[src/rtl/seg7_scan_capture.sv]
// Monitors a multiplexed active-high 7-segment bus and rebuilds the BCD value of each digit.
// Outputs register on the accepting edge; the monitor has no backpressure and never stalls the display.
module seg7_scan_capture #(
  parameter int NDIG          = 4,
  parameter int STABLE_CYCLES = 4
) (
  input  logic                 clk,
  input  logic                 rst_n,
  input  logic                 seg_a,
  input  logic                 seg_b,
  input  logic                 seg_c,
  input  logic                 seg_d,
  input  logic                 seg_e,
  input  logic                 seg_f,
  input  logic                 seg_g,
  input  logic [NDIG-1:0]      dig_en,
  output logic                 digit_valid,
  output logic [2:0]           digit_idx,
  output logic [3:0]           digit_val,
  output logic [4*NDIG-1:0]    digits,
  output logic                 frame_valid,
  output logic                 frame_err
);

  localparam int         PW      = NDIG + 7;
  localparam logic [7:0] CNT_MAX = 8'(STABLE_CYCLES);
  localparam logic [7:0] CNT_ACC = 8'(STABLE_CYCLES - 1);

  typedef enum logic {TRACK, HELD} state_t;

  state_t              state, state_nxt;
  logic   [PW-1:0]     s;
  logic   [PW-1:0]     pat;
  logic   [7:0]        cnt, cnt_nxt;
  logic   [NDIG-1:0]   seen, seen_nxt;
  logic   [4*NDIG-1:0] shadow, shadow_nxt;
  logic                err_acc;
  logic                match, qual, accept, frame_done, invalid;
  logic   [3:0]        ones;
  logic   [2:0]        idx;
  logic   [3:0]        dec_val;
  logic   [6:0]        seg;
  logic   [1:0]        rst_sync;
  logic                rst_int_n;

  // Assertion is immediate; release is retimed onto clk before reaching the state.
  always_ff @(posedge clk or negedge rst_n) begin
    if (!rst_n) rst_sync <= 2'b00;
    else        rst_sync <= {rst_sync[0], 1'b1};
  end
  assign rst_int_n = rst_sync[1];

  assign seg = {seg_a, seg_b, seg_c, seg_d, seg_e, seg_f, seg_g};
  assign pat = {dig_en, seg};

  function automatic logic [3:0] decode(input logic [6:0] p);
    logic [3:0] v;
    case (p)
      7'b1111110: v = 4'd0;
      7'b0110000: v = 4'd1;
      7'b1101101: v = 4'd2;
      7'b1111001: v = 4'd3;
      7'b0110011: v = 4'd4;
      7'b1011011: v = 4'd5;
      7'b1011111: v = 4'd6;
      7'b1110000: v = 4'd7;
      7'b1111111: v = 4'd8;
      7'b1111011: v = 4'd9;
      default:    v = 4'hF;
    endcase
    return v;
  endfunction

  always_comb begin
    ones = 4'd0;
    idx  = 3'd0;
    for (int i = 0; i < NDIG; i++) begin
      if (dig_en[i]) begin
        ones = ones + 4'd1;
        idx  = 3'(i);
      end
    end
  end

  assign qual    = (ones == 4'd1);
  assign match   = (pat == s);
  assign dec_val = decode(seg);
  assign invalid = (dec_val == 4'hF);
  assign accept  = (state == TRACK) && match && (cnt == CNT_ACC) && qual;

  // Any change of the bus restarts tracking; a dwell is accepted at most once.
  always_comb begin
    state_nxt = state;
    cnt_nxt   = cnt;
    if (!match) begin
      state_nxt = TRACK;
      cnt_nxt   = 8'd0;
    end else begin
      if (accept) state_nxt = HELD;
      if (cnt != CNT_MAX) cnt_nxt = cnt + 8'd1;
    end
  end

  always_comb begin
    shadow_nxt = shadow;
    for (int i = 0; i < NDIG; i++) begin
      if (3'(i) == idx) shadow_nxt[4*i +: 4] = dec_val;
    end
    seen_nxt   = seen | dig_en;
    frame_done = accept && (&seen_nxt);
  end

  always_ff @(posedge clk or negedge rst_int_n) begin
    if (!rst_int_n) begin
      state <= TRACK;
      s     <= '0;
      cnt   <= 8'd0;
    end else begin
      state <= state_nxt;
      s     <= pat;
      cnt   <= cnt_nxt;
    end
  end

  always_ff @(posedge clk or negedge rst_int_n) begin
    if (!rst_int_n) begin
      seen        <= '0;
      shadow      <= '0;
      err_acc     <= 1'b0;
      digit_valid <= 1'b0;
      digit_idx   <= 3'd0;
      digit_val   <= 4'd0;
      digits      <= '0;
      frame_valid <= 1'b0;
      frame_err   <= 1'b0;
    end else begin
      digit_valid <= accept;
      frame_valid <= frame_done;
      if (accept) begin
        digit_idx <= idx;
        digit_val <= dec_val;
        shadow    <= shadow_nxt;
        if (frame_done) begin
          digits    <= shadow_nxt;
          frame_err <= err_acc | invalid;
          seen      <= '0;
          err_acc   <= 1'b0;
        end else begin
          seen    <= seen_nxt;
          err_acc <= err_acc | invalid;
        end
      end
    end
  end

endmodule

[config.mk]
export PLATFORM = asap7
export DESIGN_NAME = seg7_scan_capture
export DESIGN_NICKNAME = d
export VERILOG_FILES = /design/src/rtl/seg7_scan_capture.sv
export SDC_FILE = /design/constraint.sdc
export NUM_CORES = 1
export LEC_CHECK = 0
export ABC_AREA = 1
export BUFFER_PORTS_ARGS = -buffer_cell BUFx2_ASAP7_75t_R
export CORE_MARGIN = 3
export CORE_UTILIZATION = 65
export CORNER = BC
export DETAILED_ROUTE_END_ITERATION = 12
export PLACE_DENSITY = 0.86
export SLEW_MARGIN = 0
export SYNTH_ARGS = -nofsm -noshare
export SYNTH_HDL_FRONTEND = slang
export SYNTH_SLANG_ARGS = --single-unit
[constraint.sdc]
# times in ps, capacitances in fF
create_clock -name clk -period 510 [get_ports clk]
set_clock_uncertainty 10 [all_clocks]
set_input_delay 127.5 -clock clk [delete_from_list [all_inputs] [get_ports clk]]
set_output_delay 127.5 -clock clk [all_outputs]
set_load 3 [all_outputs]
Word-level counts from Yosys, hierarchy flattened
Cells that the tools add are included.

storage, ports and cells
  word-level logic and storage cells = 65
  bits of input ports = 13
  flip-flop bits (word level) = 69
  output and inout bits = 26

cells by class
  equal/unequal tests = 20
  reduce and logical (&&, ||, !) cells = 7
  bitwise logic cells = 3
  add/subtract/negate cells = 4
  mux-type cells = 18

operators by type and width
  cell                                                                      number
  7-bit equality test (second input constant)                               8
  4-bit case mux with 10 select lines                                       1
  4-bit two-way mux                                                         8
  8-bit two-way mux                                                         2
  7-bit by 6-bit equality test with 1-bit output (second input constant)    2
  4-bit by 1-bit adder with 4-bit output (second input constant)            3
  11-bit equality test                                                      1
  8-bit by 1-bit adder with 8-bit output (second input constant)            1
  8-bit by 2-bit equality test with 1-bit output (second input constant)    1
  8-bit by 3-bit inequality test with 1-bit output (second input constant)  1
  2-bit by 3-bit equality test with 1-bit output (first input constant)     2
  3-bit two-way mux                                                         2
  1-bit two-way mux                                                         5
  4-bit by 1-bit equality test with 1-bit output (second input constant)    1
  4-bit equality test (second input constant)                               1
  1-bit logical AND                                                         4
  2-bit by 1-bit inequality test with 1-bit output (second input constant)  2
  4-bit OR                                                                  1
  4-bit AND reduction                                                       1
  1-bit by 3-bit equality test with 1-bit output (first input constant)     1
  3-bit logical NOT                                                         1
  2-bit AND reduction                                                       1
  1-bit inverter                                                            1
  1-bit OR                                                                  1

Logic depth before layout (Yosys ltp)
Gate-level depths: netlist of the first run.

  depth in word-level cells = 11
  mapped depth = 11
  depth with buffers taken out = 9

Worst setup path after synthesis of the first run
Ideal clock, no wire load.

  path kind = input to register
  from = in seg_c
  to = reg digits[10]
  data arrival time = 294.8 ps
  stages = 10
  slack = 190.2 ps
  required time = 485.1 ps
  library setup time = 14.9 ps
  path buffers = 2
  cell sequence = BUFx3 -> XOR2x2 -> NAND2x1 -> NOR2x1 -> NAND3x2 -> NOR2x2 -> NAND2x2 -> BUFx12f -> NOR2x2 -> NOR2x2

on the way
  cells in the longest elaborated chain, start to end = 6
  elaborated cells on any way between the ends = 18
  classes of those cells = eq/ne (11); mux (2); reduce/logical (5)

ends and longest elaborated chain
  element                               line  text
  from (decl)                           11    input logic seg_c,
  11-bit equality test                  86    assign match = (pat == s);
  1-bit logical AND (3 in series)       89    assign accept = (state == TRACK) && match && (cnt == CNT_ACC) && qual;
  1-bit logical AND                     110   frame_done = accept && (&seen_nxt);
  2-bit AND reduction (no source line)  n/a
  to (signal assigned)                  144   digits <= shadow_nxt;
  to (decl)                             20    output logic [4*NDIG-1:0] digits,

Parallel ways exist; a longest one is shown, timed or not.
A chain may end at the register's enable or synchronous reset.

Final worst setup path of the first run
  from = in dig_en[3]
  to = reg digits[1]

on the way
  cells in the longest elaborated chain, start to end = 6
  elaborated cells on any way between the ends = 13
  classes of those cells = eq/ne (2); mux (3); bitwise (1); reduce/logical (7)

ends and longest elaborated chain
  element                               line  text
  from (decl)                           16    input logic [NDIG-1:0] dig_en,
  11-bit equality test                  86
  1-bit logical AND (3 in series)       89
  1-bit logical AND                     110
  2-bit AND reduction (no source line)  n/a

Parallel ways exist; a longest one is shown, timed or not.

==> results.md, run 1 <==
* Vias/cell at between 6 and 7
* Peak per-stage delay on the critical path at about 57 ps
* Multi-input gate area at about 27 um2
* Fillers at between 400 and 500
* Simple logic cell fraction of the synthesized area at 0.287
* Hold Crit Depth at 1
* Syn Inst Count at just under 400
* Tmin final at between 300 and 400 ps
* R2R Path Start: cnt[0]$_DFFE_PN0P_
* Final WL at between 900 and 1000 um
* Antenna Cells at 0
* Iteration count of the initial detailed-routing pass at 2
* Worst EP required at roughly 530 ps
* Clock slew seen by the registers of the worst setup and hold paths at ~32 ps
* Worst r2r dst: digits[1]$_DFFE_PN0P_
* Final hold viol count at 0
* F_max at around 2800 MHz
* Congestion Overflow GR at 0
* Final Cell Area at roughly 65 um2
* Yosys top cell by area: DFFASRHQNx1
* Site Rows at 33
* Area contributors post-synth: DFFASRHQNx1 (45%), NOR2x1 (9.6%), AOI21x1 (6.9%), NAND2x1 (5.2%), INVx1 (4.0%)
* P_int at 0.191 mW
* CTS Hold Bufs at 0
* Global Route Usage Sum at 0.0521
* Post-DP HPWL at between 700 and 800 um
* VDD IR-drop max at around 0.0015 V
* Drt initial violations at 56
* M3 WL at 489 um
* Yosys reg bits at about 70
* Ys Warns at 1
* First-pass GRT wire length at 1590 um
* Syn_area_per_cell at roughly 0.15 um2
* Core outline area at roughly 83 um2
* Main combinational cell family by area after synthesis: simple AND/OR/NAND/NOR gates
* Most used cell, CP: NOR2x1
* CTS H-tree lvls at 3
* Clock Power Share at 0.394
* Latest clock arrival within the worst-skew pair at approximately 49 ps
* Hold worst-path end: rst_sync[1]$_DFF_PN0_
* IO Count at 39
* Crit start category: input pin
* Routed Antenna Nets at 0
* Sequential cell area at 25.8 um2
* Rel. slew slack at 0.359
* Final #Nets at roughly 510
* I/O Buffers at 37
* Synth Cell Area at 57.2 um2
* Drt wl/cell at 1.72 um
* Cell Area, Placed at 63.3 um2
* Adder-cell share of the synthesized area at 0
* Endpoints failing setup at 0
* Initial Utilization at 0.687
* P per Cell Area at around 4800 mW/mm2
* Share of layout cells above drive strength 1 at 0.236
* Die Y-Extent at between 15 and 20 um
* Setup TNS at 0 ps
* Synth top area share at 0.451
* Switch Pwr at ~0.12 mW
* R2R Setup Slk at roughly 210 ps
* DRC Markers at 0
* CP arrival at 374 ps
* Most common cell after layout, fill and taps aside: TIEHIx1
* Synth unique cells at 31
* Period utilisation layout at 0.690
* Compound-Gate Fraction of Synth Area at 0.155
* Static Leakage at approximately 34 nW
* Slowest-stage cell, CP: NAND2x2
* Num Clock Sinks at approximately 70
* Comb power frac at 0.136
* R2r worst-path depth at 8
* Max cap viols at 0
* Total CTS buffers at 9
* Largest net degree at the start of global routing at 67
* Vias in the first global route at between 3k and 4k
* M4 routed WL at about 110 um
* Sequential share of power at 0.470
* Crit path launch: dig_en[3]
* Setup bufs post-CTS at 0
* Critical path, cell by cell: BUFx2 > NOR2x2 > AO21x1 > NAND2x1 > NOR2x1 > NAND2x1 > NOR2x2 > NAND2x2 > NOR2x1 > NOR2x1
* Hold crit path type: reg2reg
* XOR/XNOR Fraction of Synth Area at 0.0367
* Seq/Total Area, Yosys at 0.451
* Worst slew pin tran at roughly 210 ps
* Outcome: finished clean
* Sw Ratio at 0.379
* Root buf cell: BUFx2
* Slew Limit Fails at 0
* Area grow syn2layout at 13.4%
* CTS tree: built
* CP Capture Type: flip-flop
* Crit-path max FO at 28
* Total die area at about 240 um2
* CTS resizes at 0
* GPL Wtd Cong at around 0.54
* RSZ-0062 raised after global routing: no
* DR vias at 3475
* Crit Path Category: in2reg
* HP Start: rst_sync[0]$_DFF_PN0_
* Commonest cells after routing, fill and taps aside: TIEHIx1 (69), DFFASRHQNx1 (68), NOR2x1 (63)
* WL M2 at 330 um
* Die W at between 15 and 20 um
* CTS Buffer Depth at 2
[logic make-up (layout without fill, tap and decap cells)]
logic type	Yosys count	in the layout
compound gates	81	81
flops	68	68
other cells	2	70
simple gates	161	161
buf+inv	67	107
xor+xnor	13	13
[sequential cells by signal, summed over array words and instances, names as in the netlist, 2 cells and up]
name,count
seen,4
rst_sync,2
shadow,16
s,11
digit_idx,2
cnt,8
digit_val,4
digits,16
[metrics by stage]
stage	cells	hold WS, ps	utilization	power (mW)	worst slack [ps]
finish	566	22.7	0.779	0.308	158
global route	566	23.8	0.779	0.318	150
CTS	566	22.4	0.779	0.308	159
detailed placement	550	21.8	0.761	0.191	111
global placement	550	21.1	0.761	0.191	117
floorplan	460	20.8	-	0.187	190
[cells in the mapped netlist]
cell,instances
AND2x2,17
AND3x1,12
AND4x1,3
AO21x1,18
AOI211x1,3
AOI21x1,34
BUFx12f,1
BUFx2,2
BUFx3,6
BUFx4f,1
BUFx6f,3
DFFASRHQNx1,68
INVx1,52
INVx3,1
INVx4,1
NAND2x1,34
NAND2x2,3
NAND3x1,10
NAND3x2,1
NOR2x1,63
NOR2x2,13
NOR3x1,3
NOR3x2,1
OA21x2,15
OAI21x1,11
OR4x1,1
TIEHIx1,1
TIELOx1,1
XNOR2x2,1
XOR2x1,1
XOR2x2,11
[worst max-delay path: cells and delay by family]
family          cells  cell delay [ps]
compound gates      1               22
buf+inv             1               30
simple gates        8              188
[power groups by stage]
stage | registers [mW] | clock network, mW | logic, mW
CTS | 0.145 | 0.121 | 0.0417
finish | 0.145 | 0.121 | 0.0419
floorplan | 0.150 | 0 | 0.0368
global route | 0.145 | 0.128 | 0.0441
detailed placement | 0.150 | 0 | 0.0416
global placement | 0.150 | 0 | 0.0412
[worst max-delay path by stage]
stage | end | slack, ps
2_1_floorplan | digits[10]$_DFFE_PN0P_ | 190
3_3_place_gp | digits[1]$_DFFE_PN0P_ | 117
3_5_place_dp | digits[1]$_DFFE_PN0P_ | 111
4_1_cts | digits[1]$_DFFE_PN0P_ | 159
5_1_grt | digits[1]$_DFFE_PN0P_ | 150
6_report | digits[1]$_DFFE_PN0P_ | 158
[layer usage]
metal | up-vias | global-route usage | share of wire
M1 | 1362 | - | -
M2 | 1888 | 0.106 | 0.34
M3 | 191 | 0.108 | 0.50
M4 | 34 | 0.0193 | 0.11
M5 | 0 | 0.0206 | 0.045
M6 | 0 | 0 | 0
M7 | - | 0 | 0
[layout make-up]
| cell class | instances | area share |
|---|---|---|
| Tap cell | 66 | 0.0297 |
| Inverter | 54 | 0.0378 |
| Multi-Input combinational cell | 255 | 0.423 |
| Clock inverter | 7 | 0.0137 |
| Tie cell | 70 | 0.0472 |
| Clock buffer | 9 | 0.0101 |
| Timing Repair Buffer | 37 | 0.0416 |
| Sequential cell | 68 | 0.397 |
Note: power is estimated with default switching activity, not from simulation.
==> inputs of run 2 (changes only) <==
CORE_UTILIZATION = 54   (was 65)
PLACE_DENSITY = 0.76   (was 0.86)
clock period = 300 ps   (was 510 ps; I/O delays follow)
==> run 2 against run 1 <==
Sequential power increased by 70%; highest routed layer unchanged; routed wire length increased by 0.93%; largest cell class unchanged; clock power increased by 73%; count of clock-buffer cells in the layout increased by 4; setup slack got worse by 110 ps; utilization decreased by 14 points; critical path depth decreased by 1.
==> results.md, run 2 (synthesis results as in run 1) <==
* Outcome: finished clean
* CTS H-tree lvls at 3
* Core outline area at 102 um2
* Largest net degree at the start of global routing at 67
* Die W at approximately 16 um
* CP Capture Type: flip-flop
* IO Count at 39
* R2R Setup Slk at ~50 ps
* Cell Count, Final, Fillers Out at about 580
* Congestion Overflow GR at 0
* Num Clock Sinks at 68
* Latest clock arrival within the worst-skew pair at 46 ps
* Final #Nets at approximately 520
* Worst r2r dst: digit_val[2]$_DFFE_PN0P_
* Max cap viols at 0
* Worst slew pin tran at between 150 and 200 ps
* Tmin final at 250 ps
* P_int at around 0.35 mW
* DR vias at roughly 3.5k
* Final WL at just under 1000 um
* CTS resizes at 0
* Endpoints failing setup at 0
* RSZ-0062 raised after global routing: no
* Total die area at roughly 270 um2
* CTS Hold Bufs at 0
* Share of layout cells above drive strength 1 at 0.248
* Antenna Cells at 0
* Most common cell after layout, fill and taps aside: TIEHIx1
* R2r worst-path depth at 9
* Drt wl/cell at ~1.7 um
* Placed Cells at around 570
* Drt initial violations at 33
* Hold crit path type: in2async
* Rel. slew slack at 0.481
* Commonest cells after routing, fill and taps aside: TIEHIx1 (69), DFFASRHQNx1 (68), NOR2x1 (63)
* Initial Utilization at 0.558
* I/O Buffers at 37
* Switch Pwr at approximately 0.18 mW
* R2R Path Start: cnt[0]$_DFFE_PN0P_
* Slew Limit Fails at 0
* Setup TNS at 0 ps
* Period utilisation layout at 0.834
* Post-DP HPWL at around 770 um
* Sw Ratio at 0.334
* Final hold viol count at 0
* Comb power frac at 0.138
* Vias in the first global route at 3319
* VDD IR-drop max at 0.00299 V
* F_max at 4000 MHz
* CTS Buffer Depth at 2
* Crit Path Category: reg2reg
* Clock Power Share at 0.396
* Crit path launch: cnt[0]$_DFFE_PN0P_
* Root buf cell: BUFx2
* Vias/cell at just over 6
* Iteration count of the initial detailed-routing pass at 3
* Routed Antenna Nets at 0
* Site Rows at 37
* Biggest regs: digits (16), shadow (16), s (11)
* Crit start category: flip-flop
* Clock slew seen by the registers of the worst setup and hold paths at 26 ps
* Total CTS buffers at 9
* Die Y-Extent at about 16 um
* First-pass GRT wire length at approximately 1600 um
* Crit-path max FO at 17
* Global Route Usage Sum at 0.0466
* Static Leakage at between 30 and 40 nW
* DRC Markers at 0
* Worst setup path end: digit_val[2]$_DFFE_PN0P_
* P per Cell Area at ~8000 mW/mm2
* Worst EP required at 332 ps
* Setup bufs post-CTS at 0
* Area grow syn2layout at 14.8%
* CP arrival at 282 ps
* Sequential share of power at 0.467
* GPL Wtd Cong at between 0.5 and 0.6
* CTS tree: built
==> run 2: changes by cell type in the layout (fill, tap and decap cells not counted), sizes merged <==
cell,before,now
CKINVDC,1,0
BUF,46,58
INV,60,57
==> run 2: through the flow <==
step | worst slack (ps) | hold WS [ps] | util | instance area [um2] | power [mW]
after floorplan | 32.7 | 20.8 | - | 60.2 | 0.317
after global placement | 11.6 | 21.7 | 0.627 | 64.3 | 0.326
after detailed placement | 8.47 | 22.8 | 0.627 | 64.3 | 0.327
after CTS | 53.4 | 4.20 | 0.641 | 65.7 | 0.530
after global routing | 37.1 | 1.71 | 0.641 | 65.7 | 0.544
final | 49.7 | 6.33 | 0.641 | 65.7 | 0.527
==> run 2: how the worst min path moves through the flow <==
| stage | start | end | slack [ps] |
|---|---|---|---|
| 5_1_grt | rst_n | rst_sync[0]$_DFF_PN0_ | 2 |
| 6_report | rst_n | rst_sync[1]$_DFF_PN0_ | 6 |
| 4_1_cts | rst_n | rst_sync[0]$_DFF_PN0_ | 4 |
| 3_5_place_dp | rst_sync[0]$_DFF_PN0_ | rst_sync[1]$_DFF_PN0_ | 23 |
| 2_1_floorplan | rst_sync[0]$_DFF_PN0_ | rst_sync[1]$_DFF_PN0_ | 21 |
| 3_3_place_gp | rst_sync[0]$_DFF_PN0_ | rst_sync[1]$_DFF_PN0_ | 22 |
==> run 2: power groups by stage <==
stage                     Sequential, mW  Clock [mW]  Combinational (mW)
after CTS                          0.246       0.211              0.0725
final                              0.246       0.209              0.0725
after global placement             0.254           0              0.0719
after detailed placement           0.254           0              0.0724
after global routing               0.246       0.221              0.0767
after floorplan                    0.255           0              0.0626
==> run 2: cell type report <==
| cell class | instances | area [um2] |
|---|---|---|
| repair buffers | 45 | 3.40 |
| flip-flops and latches | 68 | 25.8 |
| inverters | 54 | 2.45 |
| clock inverters | 3 | 0.248 |
| fillers | 570 | 36.8 |
| multi-input cells | 255 | 27.4 |
| well taps | 74 | 2.16 |
| tie cells | 70 | 3.06 |
| clock buffers | 13 | 1.15 |
==> run 2: worst max-delay path: stages, from the launching register on <==
cell and delay (ps):
DFFASRHQNx1 54, NOR2x1 28, NAND2x1 24, NOR2x1 13
NAND2x1 17, NOR2x2 14, BUFx3 29, INVx1 24
NOR2x1 10, AO21x1 17
==> run 2: metal layers <==
metal / global-route usage / routed length (um) / vias up
M3: 0.0873 / 462 / 160
M5: 0.0181 / 38 / 0
M7: 0 / 0 / -
M2: 0.104 / 382 / 1971
M6: 0 / 0 / 0
M4: 0.0183 / 96 / 30
M1: - / - / 1377
==> inputs of run 3 (changes only) <==
ABC_AREA = 0   (was 1)
CORE_UTILIZATION = 59   (was 54)
PLACE_DENSITY = 0.79   (was 0.76)
clock period = 240 ps   (was 300 ps; I/O delays follow)
==> run 3 against run 2 <==
Global-route usage up 0.63 points; area after synthesis down 9.8%; hold slack worse by 1.8 ps; cell count down 3.8%; flip-flop and latch count unchanged; sequential share of layout area up 0.96 points; fmax up 6.3%; routed wire length up 0.92%; largest cell class is now registers; first-iteration DRC count up 82%; critical endpoint is now shadow[15]$_DFFE_PN0P_; die area down 11%; largest power group unchanged; register-to-register slack worse by 45 ps; power up 34%.
==> results.md, run 3 <==
* Biggest regs: digits (16), shadow (16), s (11)
* Slowest-stage cell, CP: DFFASRHQNx1
* Site Rows at 33
* Slew Limit Fails at 0
* CTS tree: built
* IO Count at 39
* Core outline area at 82.8 um2
* First-pass GRT wire length at 1620 um
* Post-layout util at 0.774
* Die W at between 15 and 20 um
* Hold crit path type: in2async
* Vias/cell at approximately 6.4
* Final WL at 989 um
* Vias in the first global route at between 3k and 4k
* CP arrival at about 260 ps
* Synth unique cells at 34
* Max cap viols at 0
* Seq/Total Area, Yosys at 0.500
* Total die area at ~240 um2
* Area contributors post-synth: DFFASRHQNx1 (50%), NAND2x1 (6.6%), OA21x2 (5.9%), AO21x1 (3.4%), INVx1 (3.4%)
* Antenna Cells at 0
* Period utilisation layout at 0.981
* Yosys reg bits at just under 70
* Ys Warns at 1
* Crit start category: flip-flop
* CP Capture Type: flip-flop
* Area grow syn2layout at 24.2%
* Most common cell after layout, fill and taps aside: TIEHIx1
* Sequential cell area at about 26 um2
* Rel. slew slack at 0.677
* Clock slew seen by the registers of the worst setup and hold paths at between 20 and 25 ps
* Drt wl/cell at approximately 1.8 um
* Total CTS buffers at 9
* Synth Cell Area at between 50 and 60 um2
* Setup TNS at 0 ps
* Crit Path Category: reg2reg
* DRC Markers at 0
* Top_reg_cell synth: DFFASRHQNx1
* Tot Pwr at slightly above 0.7 mW
* Largest net degree at the start of global routing at 67
* F_max at ~4200 MHz
* Count leader, synth: DFFASRHQNx1
* GPL Wtd Cong at between 0.5 and 0.6
* Root buf cell: BUFx2
* Yosys top cell by area: DFFASRHQNx1
* Die Y-Extent at 15.4 um
* Multi-input gate area at ~22 um2
* Worst EP required at ~260 ps
* Peak per-stage delay on the critical path at about 44 ps
* VDD IR-drop max at roughly 0.0040 V
* P per Cell Area at around 11000 mW/mm2
* Static Leakage at approximately 38 nW
* Crit-path max FO at 7
* Drt initial violations at 60
* Async SR Flop Fraction at 1.00
* Worst slew pin tran at 103 ps
* Congestion Overflow GR at 0
* Num Clock Sinks at approximately 70
* DR vias at 3557
* Post-DP HPWL at between 700 and 800 um
* Share of layout cells above drive strength 1 at 0.328
* Commonest cells after routing, fill and taps aside: TIEHIx1 (69), DFFASRHQNx1 (68), BUFx2 (48)
* Fillers at 434
* CTS Buffer Depth at 2
* CTS H-tree lvls at 3
* Routed Antenna Nets at 0
* Most instantiated cells after synthesis: DFFASRHQNx1 (68), INVx1 (40), NAND2x1 (39)
* Initial Utilization at 0.624
* Synth top area share at 0.500
* RSZ-0062 raised after global routing: no
* Critical path, cell by cell: XNOR2x2 > OR4x1 > OR5x1 > OR3x1 > NAND2x1 > OA21x2
* Endpoints failing setup at 0
* Final #Nets at just over 500
* Iteration count of the initial detailed-routing pass at 4
* Outcome: finished clean
* Global Route Usage Sum at 0.0529
* Tmin final at between 200 and 250 ps
* Syn_area_per_cell at roughly 0.15 um2
* I/O Buffers at 37
* Final hold viol count at 0
* Latest clock arrival within the worst-skew pair at roughly 46 ps
* Syn Inst Count at around 340
[run 3: path summary, 6_finish.rpt]
| check | startpoint | endpoint | slack (ps) | cells after the start |
|---|---|---|---|---|
| max | s[5]$_DFF_PN0_ | shadow[15]$_DFFE_PN0P_ | 5 | 6 |
| min | rst_n | rst_sync[0]$_DFF_PN0_ | 5 | 2 |
| max reg2reg | s[5]$_DFF_PN0_ | shadow[15]$_DFFE_PN0P_ | 5 | 6 |
| min reg2reg | rst_sync[0]$_DFF_PN0_ | rst_sync[1]$_DFF_PN0_ | 22 | 1 |
| max in group asynchronous | rst_sync[1]$_DFF_PN0_ | shadow[15]$_DFFE_PN0P_ | 141 | 2 |
| min in group clk | dig_en[2] | s[9]$_DFF_PN0_ | 6 | 1 |
[run 3: cell type report]
| cell class | instances | area share |
|---|---|---|
| Clock buffer | 14 | 0.0250 |
| Tie cell | 70 | 0.0478 |
| Sequential cell | 68 | 0.402 |
| Inverter | 40 | 0.0275 |
| Timing Repair Buffer | 88 | 0.118 |
| Multi-Input combinational cell | 214 | 0.350 |
| Tap cell | 66 | 0.0300 |
[run 3: critical path, delay by kind of cell (launching register included)]
family	cells	cell delay, ps
and+or+nand+nor	4	121
xor gates and xnor gates	1	28
DFF	1	44
AOI/OAI and AO/OA	1	17
[run 3: cell families (layout without fill, tap and decap cells)]
group | after synthesis | count (layout) | synth area share
simple gates | 118 | 118 | 0.215
compound gates | 81 | 81 | 0.172
flops | 68 | 68 | 0.500
buf+inv | 54 | 142 | 0.0647
xor+xnor | 15 | 15 | 0.0475
other cells | 2 | 70 | 0.00170
[run 3: what timing repair did]
action,in CTS,in global routing
setup buffers,0,0
gates resized for setup,0,1
endpoints found under the hold margin,2,0
hold buffers,1,0
setup endpoints to repair,0,1
[run 3: per-stage QoR]
stage	cell area [um2]	hold slack (ps)	setup WS (ps)	std cells
final	64.1	4.56	4.60	560
after global routing	64.1	1.44	0.511	560
after CTS	64.1	3.01	5.61	560
after detailed placement	62.4	21.8	-23.4	545
after global placement	62.4	21.2	-20.5	545
after floorplan	54.7	20.8	0.714	406
[run 3: layer usage]
metal | share of wire | GRT usage | vias to the layer above | routed length (um)
M2 | 0.35 | 0.113 | 1940 | 342
M5 | 0.017 | 0.0129 | 3 | 17
M1 | - | - | 1355 | -
M3 | 0.51 | 0.108 | 232 | 502
M7 | 0 | 0 | - | 0
M4 | 0.12 | 0.0228 | 27 | 123
M6 | 0.0030 | 0 | 0 | 3
[run 3: where the power goes]
group / switching (mW) / internal (mW) / total (mW) / leakage, nW
clock: 0.142 / 0.157 / 0.299 / 1.27
combinational: 0.0534 / 0.0351 / 0.0885 / 29.2
sequential: 0.00207 / 0.315 / 0.317 / 8.00
